==> config.mk <==
export PLATFORM = asap7
export DESIGN_NAME = pwm_width_scheduler
export DESIGN_NICKNAME = d
export VERILOG_FILES = /design/src/rtl/pwm_width_scheduler_pkg.sv /design/src/rtl/pwm_width_scheduler_wrap_detect.sv /design/src/rtl/pwm_width_scheduler.sv
export SDC_FILE = /design/constraint.sdc
export NUM_CORES = 1
export LEC_CHECK = 0
export BUFFER_PORTS_ARGS = -buffer_cell BUFx2_ASAP7_75t_R
export CAP_MARGIN = 40
export CELL_PAD_IN_SITES_DETAIL_PLACEMENT = 0
export CELL_PAD_IN_SITES_GLOBAL_PLACEMENT = 1
export CORE_ASPECT_RATIO = 0.75
export CORE_MARGIN = 1
export CORE_UTILIZATION = 28
export CORNER = BC
export CTS_CLUSTER_DIAMETER = 20
export DETAILED_ROUTE_END_ITERATION = 16
export PLACE_DENSITY = 0.85
export SLEW_MARGIN = 20
export SYNTH_ARGS = -nofsm -noshare
export SYNTH_HDL_FRONTEND = slang
export SYNTH_SLANG_ARGS = --single-unit
==> constraint.sdc <==
# times in ps, capacitances in fF
create_clock -name clk -period 140 [get_ports clk]
set_input_delay 0 -clock clk [delete_from_list [all_inputs] [get_ports clk]]
set_output_delay 0 -clock clk [all_outputs]
set_load 2 [all_outputs]
==> src/rtl/pwm_width_scheduler_pkg.sv <==
// Shared types and constants for the PWM width scheduler.
// Optional sweep logic is compiled in with the PWM_SWEEP_EN macro.
package pwm_width_scheduler_pkg;

  localparam int N_DEFAULT   = 14;
  localparam int M_DEFAULT   = 12;
  localparam int SWEEP_DIV_W = 8;

  typedef enum logic [1:0] {
    STATIC     = 2'd0,
    PENDING    = 2'd1,
    SWEEP_UP   = 2'd2,
    SWEEP_DOWN = 2'd3
  } state_t;

endpackage

==> src/rtl/pwm_width_scheduler_wrap_detect.sv <==
// Phase-period boundary detector: registers the phase MSB and pulses wrap
// for one cycle after the MSB falls from 1 to 0.
module pwm_wrap_detect (
  input  logic clk,
  input  logic rst_n,
  input  logic phase_msb,
  output logic wrap
);

  logic msb_q;

  // msb_q resets to 0, so a wrap needs two sampled edges after reset release.
  always_ff @(posedge clk or negedge rst_n) begin
    if (!rst_n) begin
      msb_q <= 1'b0;
      wrap  <= 1'b0;
    end else begin
      msb_q <= phase_msb;
      wrap  <= msb_q & ~phase_msb;
    end
  end

endmodule

==> src/rtl/pwm_width_scheduler.sv <==
// PWM width scheduler: applies written or swept widths only on phase wraps.
// Sweep (triangle) logic is present only when PWM_SWEEP_EN is defined.
module pwm_width_scheduler
  import pwm_width_scheduler_pkg::*;
#(
  parameter int N = N_DEFAULT,
  parameter int M = M_DEFAULT
) (
  input  logic                   clk,
  input  logic                   rst_n,
  input  logic [N-1:0]           phase,
  input  logic                   wr_valid,
  input  logic [M-1:0]           wr_width,
  output logic                   wr_ready,
  input  logic                   sweep_on,
  input  logic [M-1:0]           sweep_min,
  input  logic [M-1:0]           sweep_max,
  input  logic [M-1:0]           sweep_step,
  input  logic [SWEEP_DIV_W-1:0] sweep_div,
  output logic [M-1:0]           mod,
  output logic                   wrap,
  output state_t                 state_dbg
);

  state_t       state_q, state_d;
  logic [M-1:0] mod_q, mod_d;
  logic [M-1:0] pend_q, pend_d;
  logic         wr_xfer;
  logic         unused_phase_lsbs;

  assign unused_phase_lsbs = ^phase[N-2:0];

  pwm_wrap_detect u_wrap_detect (
    .clk       (clk),
    .rst_n     (rst_n),
    .phase_msb (phase[N-1]),
    .wrap      (wrap)
  );

  // Handshake: a write transfers on a rising edge where wr_valid && wr_ready;
  // wr_ready depends only on state, never on wr_valid.
  assign wr_ready = (state_q != PENDING);
  assign wr_xfer  = wr_valid & wr_ready;

`ifdef PWM_SWEEP_EN
  logic [SWEEP_DIV_W-1:0] div_q, div_d, div_lim;
  logic [SWEEP_DIV_W:0]   div_inc;
  logic [M-1:0]           clamp_mod, step_mod;
  logic [M:0]             up_sum, lo_sum;
  state_t                 step_state;

  assign div_lim = (sweep_div == '0) ? {{(SWEEP_DIV_W-1){1'b0}}, 1'b1} : sweep_div;
  assign div_inc = {1'b0, div_q} + {{SWEEP_DIV_W{1'b0}}, 1'b1};

  // Sums are M+1 bits wide so saturation is decided before any wrap-around.
  always_comb begin
    step_mod   = mod_q;
    step_state = state_q;
    clamp_mod  = mod_q;
    if (mod_q < sweep_min) clamp_mod = sweep_min;
    else if (mod_q > sweep_max) clamp_mod = sweep_max;
    up_sum = {1'b0, clamp_mod} + {1'b0, sweep_step};
    lo_sum = {1'b0, sweep_min} + {1'b0, sweep_step};
    if (sweep_step == '0) begin
      step_mod = mod_q;
    end else if (sweep_min >= sweep_max) begin
      step_mod = sweep_min;
    end else if (state_q == SWEEP_UP) begin
      if (up_sum >= {1'b0, sweep_max}) begin
        step_mod   = sweep_max;
        step_state = SWEEP_DOWN;
      end else begin
        step_mod = up_sum[M-1:0];
      end
    end else begin
      if ({1'b0, clamp_mod} <= lo_sum) begin
        step_mod   = sweep_min;
        step_state = SWEEP_UP;
      end else begin
        step_mod = clamp_mod - sweep_step;
      end
    end
  end
`else
  logic unused_sweep;
  assign unused_sweep = ^{sweep_on, sweep_min, sweep_max, sweep_step, sweep_div};
`endif

  always_comb begin
    state_d = state_q;
    mod_d   = mod_q;
    pend_d  = pend_q;
`ifdef PWM_SWEEP_EN
    div_d   = div_q;
`endif
    case (state_q)
      STATIC: begin
        if (wr_xfer) begin
          pend_d  = wr_width;
          state_d = PENDING;
`ifdef PWM_SWEEP_EN
        end else if (sweep_on) begin
          state_d = SWEEP_UP;
          div_d   = '0;
`endif
        end
      end
      PENDING: begin
        if (wrap) begin
          mod_d   = pend_q;
          state_d = STATIC;
`ifdef PWM_SWEEP_EN
          div_d   = '0;
          if (sweep_on) state_d = SWEEP_UP;
`endif
        end
      end
`ifdef PWM_SWEEP_EN
      SWEEP_UP, SWEEP_DOWN: begin
        if (wr_xfer) begin
          pend_d  = wr_width;
          state_d = PENDING;
        end else if (wrap) begin
          if (!sweep_on) begin
            state_d = STATIC;
          end else if (div_inc >= {1'b0, div_lim}) begin
            div_d   = '0;
            mod_d   = step_mod;
            state_d = step_state;
          end else begin
            div_d = div_inc[SWEEP_DIV_W-1:0];
          end
        end
      end
`endif
      default: state_d = STATIC;
    endcase
  end

  always_ff @(posedge clk or negedge rst_n) begin
    if (!rst_n) begin
      state_q <= STATIC;
      mod_q   <= '0;
      pend_q  <= '0;
`ifdef PWM_SWEEP_EN
      div_q   <= '0;
`endif
    end else begin
      state_q <= state_d;
      mod_q   <= mod_d;
      pend_q  <= pend_d;
`ifdef PWM_SWEEP_EN
      div_q   <= div_d;
`endif
    end
  end

  assign mod       = mod_q;
  assign state_dbg = state_q;

endmodule

==> flow_metrics.tcl, run 1 <==
set metrics [dict create \
    drv_slew 0 \
    power.share.switching_pct 32.7 \
    setup.worst_path.start_class "register" \
    cts_sinks 27 \
    core_region_area_um2 57.0 \
    cts_max_level 1 \
    syn_area_per_cell_um2 0.164 \
    cp_top_family "flip-flops" \
    fillerInstances 301 \
    layout-drive-gt1-share_pct 51.9 \
    finClkSkew_ps 3.16 \
    leading_cell_type_in_the_layout_fill_and_taps_excluded "BUFx2_ASAP7_75t_R" \
    placement_rows 24 \
    clk_root_buffer_cell "BUFx2_ASAP7_75t_R" \
    final.hold.worst_slack_ps 2.10 \
    design.die.area_um2 94.2 \
    netlist.area_leader.share_pct 61.9 \
    grt_first_pass_wirelength_um 500 \
    synth.distinct_cells 14 \
    ys_top_cells_by_area "DFFASRHQNx1_ASAP7_75t_R, OA21x2_ASAP7_75t_R, NAND2x1_ASAP7_75t_R" \
    grt_overflow 0 \
    worst_setup_hold_path_clk_slew_ps 32 \
    grtUsageTotal_pct 4.11 \
    synth.yosys.warnings 1 \
    worst_path_largest_cell_delay_ps 48 \
    p_int_mw 0.715 \
    p_total_mw 1.06 \
    initialDrtViolationCount 8 \
    cts_tree "built" \
    fin_crit_sh_pct 98.3 \
    power-per-cell-area_nw_per_um2 42100 \
    num_antenna_cells 0 \
    syn_inst 101 \
    ir_worst_vdd_mv 6.00 \
    yosys_register_bits 27 \
    detail_route.wirelength_um 300 \
    first_pass_iters 2 \
    worstSetupPathType "register to register" \
    ios 90 \
    synth.largest_area_cell "DFFASRHQNx1_ASAP7_75t_R" \
    grt_setup_unrepaired "yes" \
    synth_seq_area_share_pct 61.9 \
    cellLeakagePower_nw 11.6 \
    clkLatencyLatePin_ps 37 \
    combPwrFrac_pct 41.2 \
    critPathCaptureType "register" \
    totalNegativeSetupSlack_ps 0 \
    timing.max_slew.rel_slack_pct 72.4 \
    min_path_type "input pin to async pin" \
    pwr-share-clk_pct 11.6 \
    setup_viol 0 \
    routed-via-count 1200 \
    wire_per_inst_um 1.17 \
    max_clock_freq_ghz 7.27 \
    worst_ep_arrival_time_ps 163 \
    timing.critical_path.buf_inv 2 \
    finalHoldViolCount 0 \
    vias_per_cell 4.69 \
    net_count_of_the_finished_layout 283 \
    final-seq-area_um2 10.2 \
    max-cap-violations 0 \
    path_cells "BUFx3, NOR2x2, BUFx6f, NAND2x2, OA21x2" \
    final_area_um2 25.3 \
    p_sw_mw 0.348 \
    worst_ep_required_time_ps 165 \
    cts_max_path_buffers 2 \
    cts_buffers 3 \
    layout_min_cycle_time_ps 138 \
    place_area_um2 21.0 \
    dp_hpwl_um 186 \
    die_h_um 8.66 \
    mapped_area_um2 16.5 \
    crit_path_top_delay_cell "DFFASRHQNx1_ASAP7_75t_R" \
    gp_routability_congestion 0.518 \
    multi_input_area_um2 5.28 \
    first_global_vias 1186 \
    layout_common_cells "BUFx2_ASAP7_75t_R, DFFASRHQNx1_ASAP7_75t_R, TIEHIx1_ASAP7_75t_R" \
    buffer_ports.inserted 30 \
    seqPwrFrac_pct 47.2 \
    route.detailed.drc 0 \
    die-width_um 10.9 \
    max_slew.worst_pin.slew_ps 88.4 \
    utilization_after_layout_pct 44.3 \
    drt.antenna.violating_nets 0 \
    initial_core_util_pct 29.0 \
    syn_to_final_growth_pct 52.6 \
    crit_path_max_fanout 6 \
    grt_max_degree 28 \
    outcome "completed" \
]
[per-layer routing]
layer	vias up	wire length, um	global-route usage, %
M3	47	155	8.55
M1	492	-	-
M4	25	13	1.10
M6	0	0	0
M5	0	25	2.81
M2	636	105	7.63
M7	-	0	0
[power groups by stage]
stage	clock network [mW]	registers, mW	logic (mW)
after floorplan	0	0.507	0.273
after global placement	0	0.510	0.375
after detailed placement	0	0.510	0.378
after CTS	0.128	0.497	0.425
after global routing	0.132	0.509	0.463
final	0.123	0.502	0.438
[flip-flops by register name (all words and copies together), names as in the netlist]
register             cells
pend_q                  12
state_dbg                1
u_wrap_detect.wrap       1
mod                     12
u_wrap_detect.msb_q      1
[cell usage after synthesis (all sizes together)]
| cell type | n |
|---|---|
| AO21 | 11 |
| TIELO | 1 |
| NAND2 | 15 |
| NOR2 | 12 |
| INV | 14 |
| TIEHI | 1 |
| BUF | 5 |
| OA21 | 14 |
| AND2 | 1 |
| DFFASRHQN | 27 |
[what timing repair did]
item / 4_1_cts / 5_1_grt
pin swaps: 0 / 2
endpoints found under the hold margin: 42 / 0
gates cloned: 0 / 2
setup buffers: 2 / 1
setup endpoints to repair: 1 / 12
gates resized for setup: 0 / 8
hold buffers: 44 / 0
[worst paths after layout]
path	startpoint	endpoint	slack, ps	cells past startpoint
setup / recovery	state_dbg[0]$_DFFE_PN0P_	mod[5]$_DFFE_PN0P_	2	5
hold / removal	rst_n	mod[10]$_DFFE_PN0P_	2	4
setup reg to reg	state_dbg[0]$_DFFE_PN0P_	mod[5]$_DFFE_PN0P_	2	5
hold reg to reg	u_wrap_detect.msb_q$_DFF_PN0_	u_wrap_detect.wrap$_DFF_PN0_	34	1
max in group asynchronous	rst_n	mod[2]$_DFFE_PN0P_	113	4
min in group clk	phase[13]	u_wrap_detect.msb_q$_DFF_PN0_	7	5
[layout make-up]
| type | count | share of cell area, % |
|---|---|---|
| tap | 48 | 5.54 |
| multi-input combinational | 53 | 20.9 |
| timing repair buffer | 82 | 24.5 |
| sequential | 27 | 40.5 |
| clock buffer | 4 | 1.15 |
| inverter | 14 | 2.48 |
| tie | 28 | 4.85 |
[kinds of logic (layout without fill, tap and decap cells)]
kind of cell / count (synthesis) / in the layout / share of synthesized area [%]
simple gates: 28 / 28 / 15.5
flops: 27 / 27 / 61.9
compound gates: 25 / 25 / 14.4
buf+inv: 19 / 100 / 7.67
other cells: 2 / 28 / 0.529
[stage by stage]
stage | setup WS, ps | std cells
global placement | 10.6 | 203
floorplan | -1.80 | 127
global route | -2.60 | 256
CTS | 2.66 | 253
finish | 2.38 | 256
detailed placement | 9.40 | 203
[tightest hold or removal path, delay by kind of cell]
| family | cells | cell delay, ps |
|---|---|---|
| buffers and inverters | 4 | 70 |
Power figures use the tool's default switching activity.
==> run 2, diff against run 1 <==
- CORE_UTILIZATION: 28 -> 34
- PLACE_DENSITY: 0.85 -> 0.95
- clock period: 140 -> 170 ps (I/O delays scaled with it)
==> run 2 against run 1 <==
Against the previous run: sequential share of layout area increased by 1.8 points; worst setup slack improved by 17 ps; clock skew decreased by 0.19 ps; critical path depth decreased by 1; wire length increased by 0.67%; global-route usage increased by 0.80 points; highest routed layer unchanged; fmax decreased by 8.4%; critical endpoint is now pend_q[2]$_DFFE_PN0P_; power decreased by 17%; sequential power decreased by 18%.
==> flow_metrics.tcl, run 2 (synthesis gave the netlist of run 1 again) <==
set metrics [dict create \
    power-per-cell-area_nw_per_um2 36300 \
    outcome "completed" \
    layout_min_cycle_time_ps 150 \
    dp_hpwl_um 190 \
    min_path_type "input pin to async pin" \
    finalHoldViolCount 0 \
    postCtsResizedCells 0 \
    num_antenna_cells 0 \
    totalNegativeSetupSlack_ps 0 \
    detail_route.wirelength_um 302 \
    die_h_um 8.04 \
    max_clock_freq_ghz 6.66 \
    placed_cells 198 \
    worst_path_largest_cell_delay_ps 63 \
    grt_max_degree 28 \
    cts_buffers 3 \
    setup.worst_path.start_class "register" \
    design.die.area_um2 80.9 \
    final_area_um2 24.2 \
    fillerInstances 266 \
    worstSetupPathType "register to register" \
    final-seq-area_um2 10.2 \
    cts_tree "built" \
    initialDrtViolationCount 20 \
    path_cells "AND2x4, NOR2x1, AO21x1, BUFx2" \
    ir_worst_vdd_mv 8.59 \
    first_pass_iters 2 \
    route.detailed.drc 0 \
    vias_per_cell 4.85 \
    grt_setup_unrepaired "no" \
    finClkSkew_ps 2.96 \
    crit_path_max_fanout 21 \
    clkLatencyLatePin_ps 38 \
    worst_ep_arrival_time_ps 178 \
    setup_viol 0 \
    layout.cells.non_filler 246 \
    cts_max_level 1 \
    fin_crit_sh_pct 88.4 \
    core_region_area_um2 47.5 \
    timing.max_slew.rel_slack_pct 73.4 \
    placement.setup.worst_slack_ps 29.5 \
    layout_common_cells "BUFx2_ASAP7_75t_R, DFFASRHQNx1_ASAP7_75t_R, TIEHIx1_ASAP7_75t_R" \
    place_area_um2 20.7 \
    cellLeakagePower_nw 10.6 \
    regToRegEndpoint "pend_q[2]$_DFFE_PN0P_" \
    wire_per_inst_um 1.23 \
    critPathCaptureType "register" \
    rr_startpoint "state_dbg[0]$_DFFE_PN0P_" \
    grt_first_pass_wirelength_um 510 \
    cts.repair_timing.setup_buffer_count 0 \
    postLayoutSetupSlackWorst_ps 19.8 \
    drv_slew 0 \
    die-width_um 10.1 \
    layout-drive-gt1-share_pct 47.5 \
    buffer_ports.inserted 30 \
    placement_rows 22 \
    first_global_vias 1265 \
    crit_path_top_delay_cell "DFFASRHQNx1_ASAP7_75t_R" \
    gp_routability_congestion 0.486 \
    grt_overflow 0 \
    ios 90 \
    cts_max_path_buffers 2 \
    clk_root_buffer_cell "BUFx2_ASAP7_75t_R" \
    max_slew.worst_pin.slew_ps 85.1 \
    drt.antenna.violating_nets 0 \
    worst_ep_required_time_ps 198 \
    initial_core_util_pct 34.9 \
    cts_sinks 27 \
    max-cap-violations 0 \
    leading_cell_type_in_the_layout_fill_and_taps_excluded "BUFx2_ASAP7_75t_R" \
    net_count_of_the_finished_layout 277 \
    r2r.worst_path.cells 4 \
    multi_input_area_um2 4.96 \
    worst-r2r-setup-slack_ps 20 \
    grtUsageTotal_pct 4.91 \
    worst_setup_hold_path_clk_slew_ps 32 \
    routed-via-count 1194 \
    syn_to_final_growth_pct 46.1 \
]
==> run 2: how the worst max path moves through the flow <==
stage	slack (ps)	depth (start not counted)	from	end
floorplan	27	4	state_dbg[0]$_DFFE_PN0P_	mod[10]$_DFFE_PN0P_
global placement	30	4	state_dbg[0]$_DFFE_PN0P_	mod[7]$_DFFE_PN0P_
detailed placement	30	4	state_dbg[0]$_DFFE_PN0P_	mod[11]$_DFFE_PN0P_
CTS	23	4	state_dbg[0]$_DFFE_PN0P_	pend_q[4]$_DFFE_PN0P_
global route	17	4	state_dbg[0]$_DFFE_PN0P_	pend_q[0]$_DFFE_PN0P_
finish	20	4	state_dbg[0]$_DFFE_PN0P_	pend_q[2]$_DFFE_PN0P_
==> run 2: timing repair <==
item / 4_1_cts / 5_1_grt
setup endpoints to repair: 0 / 0
hold endpoints to repair: 42 / 0
hold buffers: 44 / 0
==> run 2: layer usage <==
metal,track usage (%),wire length [um]
M2,8.84,100
M3,10.9,158
M4,2.49,27
M5,1.57,16
M6,0,0
M7,0,0
==> run 2: final cells by class <==
cell class	count	share of cell area, %
well taps	44	5.31
tie cells	28	5.07
inverters	14	2.53
flip-flops and latches	27	42.3
repair buffers	76	23.0
clock buffers	4	1.21
multi-input cells	53	20.5
==> run 2: power breakdown <==
group / switching, mW / internal, mW / total [mW]
Combinational: 0.160 / 0.201 / 0.361
Sequential: 0.0547 / 0.359 / 0.414
Clock: 0.0705 / 0.0317 / 0.102
Total: 0.285 / 0.592 / 0.877
==> run 2: stage by stage <==
step / utilization (%) / hold slack (ps) / power (mW)
after CTS: 50.9 / 5.90 / 0.880
after global placement: 43.6 / 2.71 / 0.724
after floorplan: - / -16.9 / 0.642
final: 50.9 / 3.93 / 0.877
after global routing: 50.9 / 5.72 / 0.907
after detailed placement: 43.6 / 2.92 / 0.728
==> run 2: worst max-delay path: cells and delay by family (launching register included) <==
family,cells,cell delay (ps)
flops,1,63
buf+inv,1,13
compound gates,1,13
simple gates,2,44
==> run 3, diff against run 2 <==
- ABC_AREA: unset -> 1
- BUFFER_PORTS_ARGS: -buffer_cell BUFx2_ASAP7_75t_R -> unset
- CORE_UTILIZATION: 34 -> 51
- DONT_BUFFER_PORTS: unset -> 1
==> run 3 against run 2 <==
Against the previous run: via count increased by 13%; cell count increased by 7.7%; first-iteration DRC count increased by 100%; area after synthesis increased by 40%.
==> flow_metrics.tcl, run 3 <==
set metrics [dict create \
    route.detailed.drc 0 \
    clk_root_buffer_cell "BUFx2_ASAP7_75t_R" \
    regToRegEndpoint "pend_q[7]$_DFFE_PN0P_" \
    net_count_of_the_finished_layout 298 \
    cts_max_path_buffers 2 \
    min_path_type "input pin to register" \
    vias_per_cell 5.08 \
    worst_ep_required_time_ps 195 \
    cts_max_level 1 \
    grt.m2_usage_pct 13.4 \
    critPathCaptureType "register" \
    synthTopCellsByCount "INVx1_ASAP7_75t_R, DFFASRHQNx1_ASAP7_75t_R, NAND2x1_ASAP7_75t_R, NAND2x2_ASAP7_75t_R, AOI21x1_ASAP7_75t_R" \
    ys_top_cells_by_area "DFFASRHQNx1_ASAP7_75t_R, NAND2x2_ASAP7_75t_R, NAND3x1_ASAP7_75t_R" \
    finalHoldViolCount 0 \
    synth.largest_area_cell "DFFASRHQNx1_ASAP7_75t_R" \
    post_synth_and_or_nand_nor_area_fraction_pct 27.5 \
    syn_area_per_cell_um2 0.149 \
    placed_cells 214 \
    max-cap-violations 0 \
    finClkSkew_ps 2.60 \
    grtUsageTotal_pct 6.15 \
    initialDrtViolationCount 40 \
    rr_startpoint "state_dbg[0]$_DFFE_PN0P_" \
    design.die.area_um2 76.6 \
    drt.antenna.violating_nets 0 \
    r2r.worst_path.cells 5 \
    worst-r2r-setup-slack_ps 7 \
    dp_hpwl_um 242 \
    outcome "completed" \
    mapped_area_um2 23.1 \
    first_pass_iters 4 \
    die_h_um 7.83 \
    p_total_mw 0.708 \
    postSynth.topFlopCell "DFFASRHQNx1_ASAP7_75t_R" \
    leading_cell_type_in_the_layout_fill_and_taps_excluded "BUFx2_ASAP7_75t_R" \
    setup.worst_path.start_class "register" \
    main_combinational_cell_family_by_area_after_synthesis "simple AND/OR/NAND/NOR gates" \
    crit_path_top_delay_cell "DFFASRHQNx1_ASAP7_75t_R" \
    layout_min_cycle_time_ps 163 \
    postSynth.asyncResetShare_pct 100 \
    detail_route.wirelength_um 347 \
    placement.setup.worst_slack_ps 35.3 \
    core_region_area_um2 43.8 \
    synth.distinct_cells 16 \
    synth_seq_area_share_pct 44.2 \
    max_clock_freq_ghz 6.15 \
    num_antenna_cells 0 \
    ios 90 \
    synth-compound-area-share_pct 12.6 \
    utilization_after_layout_pct 63.3 \
    grt_setup_unrepaired "no" \
    die-width_um 9.78 \
    worst_hold_path.endpoint "pend_q[10]$_DFFE_PN0P_" \
    grt_overflow 0 \
    critical-path-top-cell-by-count "BUFx2_ASAP7_75t_R" \
    syn_to_final_growth_pct 19.7 \
    crit_path_max_fanout 27 \
    yosys_register_bits 27 \
    buffer_ports.inserted 0 \
    ir_worst_vdd_mv 7.48 \
    wire_per_inst_um 1.31 \
    synth.yosys.warnings 1 \
    fillerInstances 213 \
    yosysMostFrequentCell "INVx1_ASAP7_75t_R" \
    gp_routability_congestion 0.461 \
    layout_common_cells "BUFx2_ASAP7_75t_R, INVx1_ASAP7_75t_R, DFFASRHQNx1_ASAP7_75t_R, TIEHIx1_ASAP7_75t_R" \
    grt_first_pass_wirelength_um 618 \
    setup_viol 0 \
    cts_tree "built" \
    timing.max_slew.rel_slack_pct 63.7 \
    hold_path.startpoint "wr_width[10]" \
    whs_path_depth 5 \
    globalRoutem3Util_pct 12.6 \
    initial_core_util_pct 52.8 \
    grt_busiest_layer "M2" \
    netlist.area_leader.share_pct 44.2 \
    synthXorXnorAreaFrac_pct 0 \
    clkLatencyLatePin_ps 36 \
    layout-drive-gt1-share_pct 32.7 \
    fin_crit_sh_pct 95.7 \
    final_area_um2 27.7 \
    worst_setup_hold_path_clk_slew_ps 32 \
    cts_buffers 3 \
    drv_slew 0 \
    max_slew.worst_pin.slew_ps 116 \
    placement_rows 21 \
    worst_ep_arrival_time_ps 188 \
    cellLeakagePower_nw 12.9 \
    worst_path_largest_cell_delay_ps 57 \
    postLayoutSetupSlackWorst_ps 7.35 \
    post_synth_fa_ha_maj_area_fraction_pct 0 \
    syn_inst 155 \
    totalNegativeSetupSlack_ps 0 \
    worstSetupPathType "register to register" \
    first_global_vias 1345 \
    cts_sinks 27 \
    grt_max_degree 28 \
    layout.cells.non_filler 265 \
    place_area_um2 24.0 \
    final.hold.worst_slack_ps 1.96 \
    path_cells "BUFx6f, NAND3x1, BUFx2, NAND2x1, BUFx2" \
    grt_use_m4_pct 2.19 \
    power-per-cell-area_nw_per_um2 25600 \
    routed-via-count 1345 \
]
## run 3: layout make-up
cell class,instances,area (um2),share of cell area (%)
Clock buffer,4,0.292,1.05
Timing Repair Buffer,50,3.75,13.5
Sequential cell,27,10.2,36.9
Inverter,39,1.71,6.16
Tie cell,28,1.22,4.42
Tap cell,42,1.22,4.42
Multi-Input combinational cell,75,9.27,33.5
## run 3: cells by family (layout without fill, tap and decap cells)
group | count (synthesis) | count (layout)
other | 2 | 28
and+or+nand+nor | 50 | 50
buffers and inverters | 51 | 93
AOI/OAI and AO/OA | 25 | 25
DFF | 27 | 27
## run 3: how the worst max path moves through the flow
stage,cells past startpoint,to,from,slack [ps]
2_1_floorplan,5,mod[2]$_DFFE_PN0P_,state_dbg[0]$_DFFE_PN0P_,38
3_3_place_gp,4,pend_q[1]$_DFFE_PN0P_,state_dbg[0]$_DFFE_PN0P_,37
3_5_place_dp,4,pend_q[1]$_DFFE_PN0P_,state_dbg[0]$_DFFE_PN0P_,35
4_1_cts,5,pend_q[4]$_DFFE_PN0P_,state_dbg[0]$_DFFE_PN0P_,16
5_1_grt,5,pend_q[7]$_DFFE_PN0P_,state_dbg[0]$_DFFE_PN0P_,6
6_report,5,pend_q[7]$_DFFE_PN0P_,state_dbg[0]$_DFFE_PN0P_,7
## run 3: repair_timing
item	4_1_cts	5_1_grt
setup buffers	0	0
hold buffers	47	0
hold endpoints to repair	42	0
resized for setup	0	0
## run 3: report_power, final
| part | internal, mW | switching [mW] | total [mW] |
|---|---|---|---|
| Clock | 0.0317 | 0.0693 | 0.101 |
| Combinational | 0.109 | 0.183 | 0.292 |
| Sequential | 0.282 | 0.0330 | 0.315 |
| Total | 0.422 | 0.286 | 0.708 |
## run 3: worst max-delay path: cells and delay by family, from the launching register on
| family | cells | cell delay, ps |
|---|---|---|
| flops | 1 | 57 |
| simple gates | 2 | 20 |
| buf+inv | 3 | 59 |
## run 3: routing by layer
metal | wire [um] | share of wire (%)
M7 | 0 | 0
M3 | 171 | 49
M4 | 29 | 8.4
M5 | 12 | 3.5
M2 | 133 | 38
M6 | 0 | 0
